==> config.mk <==
export PLATFORM = asap7
export DESIGN_NAME = mem_access_unit
export DESIGN_NICKNAME = d
export VERILOG_FILES = /design/src/rtl/mem_access_unit_pkg.sv /design/src/rtl/mem_access_unit_load_align.sv /design/src/rtl/mem_access_unit.sv
export SDC_FILE = /design/constraint.sdc
export NUM_CORES = 1
export LEC_CHECK = 0
export ABC_AREA = 1
export BUFFER_PORTS_ARGS = -buffer_cell BUFx2_ASAP7_75t_R
export CAP_MARGIN = 20
export CORE_MARGIN = 2
export CORE_UTILIZATION = 54
export CORNER = BC
export DETAILED_ROUTE_END_ITERATION = 7
export GPL_ROUTABILITY_DRIVEN = 0
export GPL_TIMING_DRIVEN = 0
export PLACE_DENSITY_LB_ADDON = 0.25
export RECOVER_POWER = 100
export SYNTH_ARGS = -nofsm -noshare
export SYNTH_HDL_FRONTEND = slang
export SYNTH_SLANG_ARGS = --single-unit
==> constraint.sdc <==
# times in ps, capacitances in fF
create_clock -name clock -period 410 [get_ports clock]
set_clock_uncertainty 5 [all_clocks]
set_input_delay 41 -clock clock [delete_from_list [all_inputs] [get_ports clock]]
set_output_delay 41 -clock clock [all_outputs]
set_load 2 [all_outputs]
==> src/rtl/mem_access_unit_pkg.sv <==
`default_nettype none
// Shared definitions for the MEM-stage data-memory access unit:
// funct3 encodings, FSM states and request-formatting helpers.
package mem_access_unit_pkg;

  localparam int XLEN_DEFAULT = 32;

  localparam logic [2:0] F3_LB  = 3'd0;
  localparam logic [2:0] F3_LH  = 3'd1;
  localparam logic [2:0] F3_LW  = 3'd2;
  localparam logic [2:0] F3_LBU = 3'd4;
  localparam logic [2:0] F3_LHU = 3'd5;
  localparam logic [2:0] F3_SB  = 3'd0;
  localparam logic [2:0] F3_SH  = 3'd1;
  localparam logic [2:0] F3_SW  = 3'd2;

  typedef enum logic [1:0] {
    ST_IDLE = 2'd0,
    ST_WAIT = 2'd1,
    ST_DONE = 2'd2
  } state_e;

  function automatic logic f3_illegal(input logic rd, input logic wr, input logic [2:0] f3);
    logic bad;
    if (rd && wr) begin
      bad = 1'b1;
    end else if (rd) begin
      bad = !(f3 == F3_LB || f3 == F3_LH || f3 == F3_LW || f3 == F3_LBU || f3 == F3_LHU);
    end else begin
      bad = !(f3 == F3_SB || f3 == F3_SH || f3 == F3_SW);
    end
    return bad;
  endfunction

  // funct3[1:0] encodes the access size for both loads and stores.
  function automatic logic is_misaligned(input logic [2:0] f3, input logic [1:0] lane);
    logic mis;
    case (f3[1:0])
      2'b01:   mis = lane[0];
      2'b10:   mis = |lane;
      default: mis = 1'b0;
    endcase
    return mis;
  endfunction

  function automatic logic [3:0] store_be(input logic [2:0] f3, input logic [1:0] lane);
    logic [3:0] be;
    case (f3[1:0])
      2'b00:   be = 4'b0001 << lane;
      2'b01:   be = lane[1] ? 4'b1100 : 4'b0011;
      default: be = 4'b1111;
    endcase
    return be;
  endfunction

endpackage : mem_access_unit_pkg
`default_nettype wire

==> src/rtl/mem_access_unit_load_align.sv <==
`default_nettype none
// Combinational load aligner: selects the addressed byte/halfword of a raw
// read word and sign- or zero-extends it; shared with writeback forwarding.
module mem_load_align
  import mem_access_unit_pkg::*;
#(
  parameter int XLEN = XLEN_DEFAULT
) (
  input  logic [XLEN-1:0] rdata_i,
  input  logic [1:0]      lane_i,
  input  logic [2:0]      funct3_i,
  output logic [XLEN-1:0] result_o
);

  logic [7:0]  byte_sel;
  logic [15:0] half_sel;

  always_comb begin
    case (lane_i)
      2'd0:    byte_sel = rdata_i[7:0];
      2'd1:    byte_sel = rdata_i[15:8];
      2'd2:    byte_sel = rdata_i[23:16];
      default: byte_sel = rdata_i[31:24];
    endcase
    half_sel = lane_i[1] ? rdata_i[31:16] : rdata_i[15:0];
  end

  always_comb begin
    case (funct3_i)
      F3_LB:   result_o = {{(XLEN-8){byte_sel[7]}}, byte_sel};
      F3_LH:   result_o = {{(XLEN-16){half_sel[15]}}, half_sel};
      F3_LBU:  result_o = {{(XLEN-8){1'b0}}, byte_sel};
      F3_LHU:  result_o = {{(XLEN-16){1'b0}}, half_sel};
      default: result_o = rdata_i;
    endcase
  end

endmodule : mem_load_align
`default_nettype wire

==> src/rtl/mem_access_unit.sv <==
`default_nettype none
// MEM-stage data-memory access unit: issues byte-enabled req/ack accesses,
// stalls the pipeline while outstanding and produces the MEM/WB load data.
module mem_access_unit
  import mem_access_unit_pkg::*;
#(
  parameter int XLEN        = XLEN_DEFAULT,
  parameter int ACK_TIMEOUT = 255
) (
  input  logic            clock,
  input  logic            reset,
  input  logic            ex_mem_valid,
  input  logic            ex_mem_MemRead,
  input  logic            ex_mem_MemWrite,
  input  logic [2:0]      ex_mem_funct3,
  input  logic [XLEN-1:0] ex_mem_alu_result,
  input  logic [XLEN-1:0] ex_mem_write_data,
  output logic            dmem_req,
  output logic            dmem_we,
  output logic [XLEN-1:0] dmem_addr,
  output logic [3:0]      dmem_be,
  output logic [XLEN-1:0] dmem_wdata,
  input  logic            dmem_ack,
  input  logic [XLEN-1:0] dmem_rdata,
  output logic [XLEN-1:0] mem_wb_read_data_in,
  output logic            stall,
  output logic            access_error
);

  localparam int              CNT_W    = $clog2(ACK_TIMEOUT + 1);
  localparam logic [CNT_W-1:0] CNT_LAST = CNT_W'(ACK_TIMEOUT - 1);

  state_e           state_q;
  logic [CNT_W-1:0] cnt_q;
  logic [XLEN-1:0]  rdata_q;
  logic             err_q;

  logic [1:0]      lane;
  logic            start;
  logic            bad_access;
  logic            issue;
  logic            in_wait;
  logic [XLEN-1:0] load_result;

  assign lane       = ex_mem_alu_result[1:0];
  assign start      = ex_mem_valid & (ex_mem_MemRead | ex_mem_MemWrite) & (state_q == ST_IDLE);
  assign bad_access = f3_illegal(ex_mem_MemRead, ex_mem_MemWrite, ex_mem_funct3)
                    | is_misaligned(ex_mem_funct3, lane);
  assign issue      = start & ~bad_access;
  assign in_wait    = (state_q == ST_WAIT);

  // Reset gates the strobe so an abandoned request vanishes within the cycle.
  assign dmem_req   = ~reset & (issue | in_wait);
  assign stall      = dmem_req;
  assign dmem_we    = ex_mem_MemWrite;
  assign dmem_addr  = {ex_mem_alu_result[XLEN-1:2], 2'b00};
  assign dmem_be    = ex_mem_MemWrite ? store_be(ex_mem_funct3, lane) : 4'b1111;

  always_comb begin
    case (ex_mem_funct3[1:0])
      2'b00:   dmem_wdata = {(XLEN/8){ex_mem_write_data[7:0]}};
      2'b01:   dmem_wdata = {(XLEN/16){ex_mem_write_data[15:0]}};
      default: dmem_wdata = ex_mem_write_data;
    endcase
  end

  mem_load_align #(
    .XLEN(XLEN)
  ) u_load_align (
    .rdata_i  (dmem_rdata),
    .lane_i   (lane),
    .funct3_i (ex_mem_funct3),
    .result_o (load_result)
  );

  always_ff @(posedge clock or posedge reset) begin
    if (reset) begin
      state_q <= ST_IDLE;
      cnt_q   <= '0;
      rdata_q <= '0;
      err_q   <= 1'b0;
    end else begin
      err_q <= 1'b0;
      case (state_q)
        ST_IDLE: begin
          cnt_q <= '0;
          if (start) begin
            if (bad_access) begin
              err_q <= 1'b1;
            end else if (dmem_ack) begin
              state_q <= ST_DONE;
              if (ex_mem_MemRead) rdata_q <= load_result;
            end else begin
              state_q <= ST_WAIT;
            end
          end
        end
        ST_WAIT: begin
          if (dmem_ack) begin
            state_q <= ST_DONE;
            if (ex_mem_MemRead) rdata_q <= load_result;
          end else if (cnt_q == CNT_LAST) begin
            state_q <= ST_DONE;
            err_q   <= 1'b1;
            rdata_q <= '0;
          end else begin
            cnt_q <= cnt_q + 1'b1;
          end
        end
        ST_DONE: begin
          // One idle cycle lets the pipeline advance before any new start.
          cnt_q   <= '0;
          state_q <= ST_IDLE;
        end
        default: begin
          cnt_q   <= '0;
          state_q <= ST_IDLE;
        end
      endcase
    end
  end

  assign mem_wb_read_data_in = rdata_q;
  assign access_error        = err_q;

endmodule : mem_access_unit
`default_nettype wire

==> results.cfg, run 1 <==
[outcome]
status = finished, final reports clean

[drt]
drcViolationCount = 0
drt-wirelength-per-cell_um = 2.30
postRouteWirelength_um = 1890
first_pass_iters = 3
wl_m4_um = 292
num_vias = 5702
via_per_inst = 6.93
m3_length_um = 857
wl_m2_um = 630
drt_iter0_drc = 136
drtAntennaViolNets = 0

[power_and_ir_drop]
p_per_area_nw_per_um2 = 10600
peakVddDrop_uv = 4160
leakagePower_nw = 38.9

[clock_tree]
cts_htree_levels = 2
cts_root_buffer = BUFx2
postCtsSetupBuffers = 0
hold_buffers = 0
path_clk_slew_ps = 32
cts_tree = built
clkLatencyLatePin_ps = 42
cts_buffer_depth = 2
ctsResizeCount = 0
clkSinkCount = 43
numCtsBuffers = 5

[synthesis]
synth_simple_gate_area_share_pct = 18.5
synthXorXnorAreaFrac_pct = 0
synth_compound_area_share_pct = 40.0
synthAdderAreaFrac_pct = 0
avgSynthCellArea_um2 = 0.117
yosys_most_used_dff = DFFASRHQNx1
synthCells = 521
async_reset_ff_share_pct = 100
ys_seq_elements = 43
ys_types = 31
synth_comb_area_leader = compound AO/OA/AOI/OAI gates
synth_warnings = 1
netlist_area_um2 = 61.1
yosysSeqAreaShare_pct = 26.7

[floorplan]
die_y_um = 14.6
die_w_um = 14.6
start_util_pct = 56.3
coreArea_um2 = 109
die-area_um2 = 214
rows = 38
pin_count = 209

[min_path]
hold_path_class = input pin to async pin

[placement]
dp_cells = 815
dp_hpwl_um = 1600
placed_area_um2 = 78.2
numPortBuffers = 173

[global_routing]
track_usage_pct = 10.2
grt_pass1_vias = 5211
grt_max_degree = 18
overflow = 0
grt_pass1_wl_um = 2830

[finish]
fillerInstances = 596
area_delta_synth_final_pct = 28.6
fin_area_um2 = 78.6
num_antenna_cells = 0
multi_input_area_um2 = 35.7
drive_gt1_share_pct = 42.3
instances_no_fill = 823
regArea_um2 = 16.3
nNetsFinal = 851
final_util_pct = 72.4

[setup_path]
critPathLaunchType = register
cp_common_cell = BUFx2
r2r_slack_ps = 187
critical_path_class = register to output port
cp_slowest_stage_delay_ps = 52
crit_fanout = 3
cp_data_required_time_ps = 364
cp_cell_sequence = AND2x2 > NAND3x1 > NOR3x1 > OA21x2 > BUFx2 > BUFx2
critPathTopFamily = simple AND/OR/NAND/NOR gates
critPathSlowestCell = DFFASRHQNx1
endpoint_kind = output port
path_buf_inv = 2
arrival_ps = 203

[timing]
setup_tns_ps = 0
post-route-period-util_pct = 60.8
slew_headroom_pct = 74.7
setup-violations-final = 0
fin_crit_ps = 249
slew_violations = 0
hold_ws_ps = 6.06
hold_viol = 0
rsz0062_at_grt = false
tightest_slew_ps = 80.9
max_freq_mhz = 4010

[flow_run]
cap_viol_max_count = 0
[kinds of logic after synthesis]
family | after synthesis
other | 2
flip-flops | 43
AND/OR/NAND/NOR | 118
buffers and inverters | 140
AO/OA/AOI/OAI | 218
[power breakdown]
part | internal [W] | switching [W] | leakage (nW) | total [W]
Combinational | 0.000201 | 0.000295 | 33.7 | 0.000496
Sequential | 0.000214 | 0.0000285 | 4.67 | 0.000242
Clock | 0.0000379 | 0.0000557 | 0.554 | 0.0000936
Total | 0.000453 | 0.000379 | 38.9 | 0.000832
[cell usage in the layout (no fill, tap or decap), drive strengths merged, types with 5 or more instances in the layout]
master / instances
INV: 64
OA21: 22
AO21: 46
BUF: 259
TIEHI: 43
OR2: 8
AO221: 8
NOR2: 21
AND3: 16
DFFASRHQN: 43
AND2: 15
OAI22: 13
AOI21: 20
OAI21: 105
NAND2: 48
NAND3: 5
[cell usage after synthesis (all sizes together) (8+ instances only)]
cell type    n  share of area [%]
NOR2        21                3.3
AOI21       20                3.8
BUF         77                 10
OR2          8                1.1
AND2        15                2.1
INV         63                4.7
NAND2       48                7.3
OA21        22                3.7
AO221        8                1.9
AND3        16                2.3
OAI22       13                3.1
OAI21      105                 20
AO21        46                6.6
DFFASRHQN   43                 27
[cell type report]
cell class	instances	share of cell area (%)
Multi-Input combinational cell	336	45.5
Sequential cell	43	20.7
Timing Repair Buffer	175	16.2
Buffer	77	7.65
Inverter	63	3.62
Tap cell	76	2.82
Tie cell	45	2.51
Clock buffer	7	0.854
Clock inverter	1	0.111
[layer usage]
layer  GRT usage (%)  part of all wire, %  up-vias
M7                 0                    0        -
M6                 0                    0        0
M4              4.72                   15       93
M2              21.7                   33     2988
M3              20.1                   45      515
M5              3.60                  5.8        0
M1                 -                    -     2106
[flip-flops by register name (all words and copies together) (netlist names)]
name and cells:
access_error 1, cnt_q 8, state_q 2, mem_wb_read_data_in 32
[metrics by stage]
step / power, W / setup WS, ps
6_report: 0.000832 / 161
5_1_grt: 0.000867 / 150
4_1_cts: 0.000839 / 160
3_5_place_dp: 0.000748 / 176
3_3_place_gp: 0.000739 / 129
2_1_floorplan: 0.000606 / 177
[final timing paths]
kind                                                       end                           startpoint  cells past startpoint
max                                                      stall               state_q[0]$_DFFE_PP0P_                      6
min                        mem_wb_read_data_in[31]$_DFFE_PP0P_                                reset                      2
max reg2reg                mem_wb_read_data_in[17]$_DFFE_PP0P_               state_q[1]$_DFFE_PP0P_                      8
min reg2reg                mem_wb_read_data_in[16]$_DFFE_PP0P_  mem_wb_read_data_in[16]$_DFFE_PP0P_                      3
max in group asynchronous   mem_wb_read_data_in[9]$_DFFE_PP0P_                                reset                      3
min in group clock          mem_wb_read_data_in[6]$_DFFE_PP0P_                             dmem_ack                      3
No activity file was read; power rests on OpenSTA's default activity.
==> inputs of run 2 (changes only) <==
--- a/config.mk
+++ b/config.mk
@@ -5,11 +5,11 @@
 export SDC_FILE = /design/constraint.sdc
 export NUM_CORES = 1
 export LEC_CHECK = 0
-export ABC_AREA = 1
+export ABC_AREA = 0
 export BUFFER_PORTS_ARGS = -buffer_cell BUFx2_ASAP7_75t_R
 export CAP_MARGIN = 20
 export CORE_MARGIN = 2
-export CORE_UTILIZATION = 54
+export CORE_UTILIZATION = 45
 export CORNER = BC
 export DETAILED_ROUTE_END_ITERATION = 7
 export GPL_ROUTABILITY_DRIVEN = 0
==> constraint.sdc (replaced) <==
# times in ps, capacitances in fF
create_clock -name clock -period 200 [get_ports clock]
set_clock_uncertainty 5 [all_clocks]
set_input_delay 20 -clock clock [delete_from_list [all_inputs] [get_ports clock]]
set_output_delay 20 -clock clock [all_outputs]
set_load 2 [all_outputs]
==> run 2 against run 1 <==
  * The flow now finishes with violations (negative hold slack, negative setup slack)
  * Die area rose by 8.8%
  * Area after synthesis fell by 6.5%
  * Total power rose by 99%
  * Sequential share of layout area fell by 0.11 points
  * Register-to-register slack got worse by 200 ps
  * Worst setup slack got worse by 180 ps
  * Clock-buffer cell count fell by 2
  * Largest cell class unchanged
  * Clock power rose by 92%
  * Cell count rose by 0.61%
  * Via count rose by 1.6%
  * Wire length rose by 4.5%
==> results.cfg, run 2 <==
[setup_path]
critPathTopFamily = flip-flops
endpoint_kind = output port
cp_slowest_stage_delay_ps = 52
critPathLaunchType = register
crit_fanout = 3
critPathSlowestCell = DFFASRHQNx1
critical_path_class = register to output port
cp_cell_sequence = NAND3x1 > AOI211x1 > NAND3x1 > AOI21x1 > BUFx3 > BUFx6f
path_buf_inv = 2
arrival_ps = 195
cp_common_cell = NAND3x1
cp_data_required_time_ps = 175

[timing]
post-route-period-util_pct = 110
setup-violations-final = 29
finalWorstSetupSlack_ps = -20.5
slew_headroom_pct = 74.2
fin_crit_ps = 220
rsz0062_at_grt = true
hold_viol = 1
slew_violations = 0
tightest_slew_ps = 82.6
max_freq_mhz = 4540
hold_ws_ps = -0.189

[global_routing]
grt_pass1_vias = 5275
overflow = 0
grt_pass1_wl_um = 2910
track_usage_pct = 9.83
grt_max_degree = 20

[synthesis]
netlist_area_um2 = 57.2
synth_top_area_share_pct = 28.5
synth.most_common_cell = BUFx2
avgSynthCellArea_um2 = 0.118
yosys_most_used_dff = DFFASRHQNx1
ys_top_cells_by_area = DFFASRHQNx1 29%, BUFx2 9.3%, AO21x1 7.5%
ys_types = 38
ys_seq_elements = 43
synth_warnings = 1
synthCells = 484
ys_top_cells_by_count = 73 x BUFx2, 61 x INVx1, 49 x AO21x1
synth_top_cell_by_area = DFFASRHQNx1
async_reset_ff_share_pct = 100
yosysSeqAreaShare_pct = 28.5

[power_and_ir_drop]
p_per_area_nw_per_um2 = 21000
leakagePower_nw = 43.9
peakVddDrop_uv = 13100
total_power_w = 0.00166

[clock_tree]
clkLatencyLatePin_ps = 43
cts_root_buffer = BUFx4
numCtsBuffers = 5
cts_htree_levels = 2
cts_buffer_depth = 2
path_clk_slew_ps = 20
clkSinkCount = 43
cts_tree = built

[finish]
drive_gt1_share_pct = 51.9
mostFrequentLayoutCell = BUFx2
area_delta_synth_final_pct = 38.2
largest_register_ffs = 32
fillerInstances = 697
nNetsFinal = 851
fin_area_um2 = 79.0
final_util_pct = 63.8
instances_no_fill = 828
num_antenna_cells = 0
layout_common_cells = 252 x BUFx2, 61 x INVx1, 49 x AO21x1

[placement]
numPortBuffers = 174
placed_area_um2 = 74.6
dp_hpwl_um = 1600
dp_cells = 785

[floorplan]
start_util_pct = 46.2
pin_count = 209
die_w_um = 15.3
rows = 41
die_y_um = 15.3
die-area_um2 = 233
coreArea_um2 = 124

[flow_run]
cap_viol_max_count = 0

[drt]
first_pass_iters = 4
drtAntennaViolNets = 0
via_per_inst = 7.00
postRouteWirelength_um = 1980
drcViolationCount = 0
num_vias = 5792
drt-wirelength-per-cell_um = 2.39
drt_iter0_drc = 147

[min_path]
hold_path_class = input pin to async pin

[outcome]
violations = negative hold slack, negative setup slack
status = complete, but fails checks
[run 2: final timing paths]
path / from / depth (start not counted) / to / slack [ps]
worst max-delay path: state_q[0]$_DFFE_PP0P_ / 6 / stall / -20
worst min-delay path: reset / 3 / cnt_q[6]$_DFFE_PP0P_ / -0.2
worst max register to register: cnt_q[1]$_DFFE_PP0P_ / 9 / mem_wb_read_data_in[3]$_DFFE_PP0P_ / -12
worst min register to register: mem_wb_read_data_in[19]$_DFFE_PP0P_ / 1 / mem_wb_read_data_in[19]$_DFFE_PP0P_ / 34
max in group asynchronous: reset / 4 / mem_wb_read_data_in[10]$_DFFE_PP0P_ / 123
min in group clock: dmem_rdata[6] / 4 / mem_wb_read_data_in[6]$_DFFE_PP0P_ / 1
[run 2: timing repair]
action / CTS / global route
pin swaps: 13 / 15
setup buffers: 24 / 4
setup endpoints to repair: 60 / 35
hold buffers: 4 / 3
gates cloned: 2 / 2
resized for setup: 19 / 8
endpoints found under the hold margin: 16 / 3
[run 2: per-layer routing]
layer | GRT usage [%] | up-vias | wire length [um]
M2 | 17.7 | 2994 | 576
M3 | 19.3 | 552 | 894
M1 | - | 2136 | -
M6 | 0 | 0 | 0
M4 | 8.01 | 108 | 380
M5 | 3.55 | 2 | 126
M7 | 0 | - | 0
[run 2: cell families after synthesis]
| kind of cell | after synthesis | synth area share [%] |
|---|---|---|
| compound gates | 154 | 31.9 |
| simple gates | 143 | 23.5 |
| buf+inv | 141 | 15.7 |
| flops | 43 | 28.5 |
| other cells | 2 | 0.153 |
| xor+xnor | 1 | 0.281 |
[run 2: cell type report]
| class | count | area (um2) | share of cell area [%] |
|---|---|---|---|
| inverters | 63 | 2.83 | 3.58 |
| flip-flops and latches | 43 | 16.3 | 20.6 |
| multi-input cells | 298 | 31.9 | 40.3 |
| plain buffers | 76 | 6.25 | 7.92 |
| tie cells | 45 | 1.97 | 2.49 |
| clock inverters | 2 | 0.160 | 0.203 |
| well taps | 82 | 2.39 | 3.03 |
| clock buffers | 5 | 0.510 | 0.646 |
| repair buffers | 214 | 16.7 | 21.2 |
[run 2: worst reg2reg max path, stage by stage (launching register included)]
cell,delay [ps]
DFFASRHQNx1,45
BUFx3,18
NOR2x1,8
AND5x1,32
AO22x2,18
BUFx6f,14
NAND2x2,12
INVx5,13
BUFx6f,18
AO31x2,16
[run 2: stage by stage]
stage               TNS, ps  setup WS, ps  hold WS, ps
global route           -376         -24.6        0.947
global placement       -729         -31.8         30.1
floorplan              -306         -17.4         9.03
CTS                   -70.7         -17.3        0.153
detailed placement     -764         -32.5         30.5
finish                 -258         -20.5       -0.189
[run 2: report_power, final]
part	total, W	internal [W]	leakage, nW	switching (W)
Sequential	0.000582	0.000475	4.85	0.000108
Combinational	0.000894	0.000457	38.6	0.000437
Clock	0.000180	0.0000662	0.495	0.000114
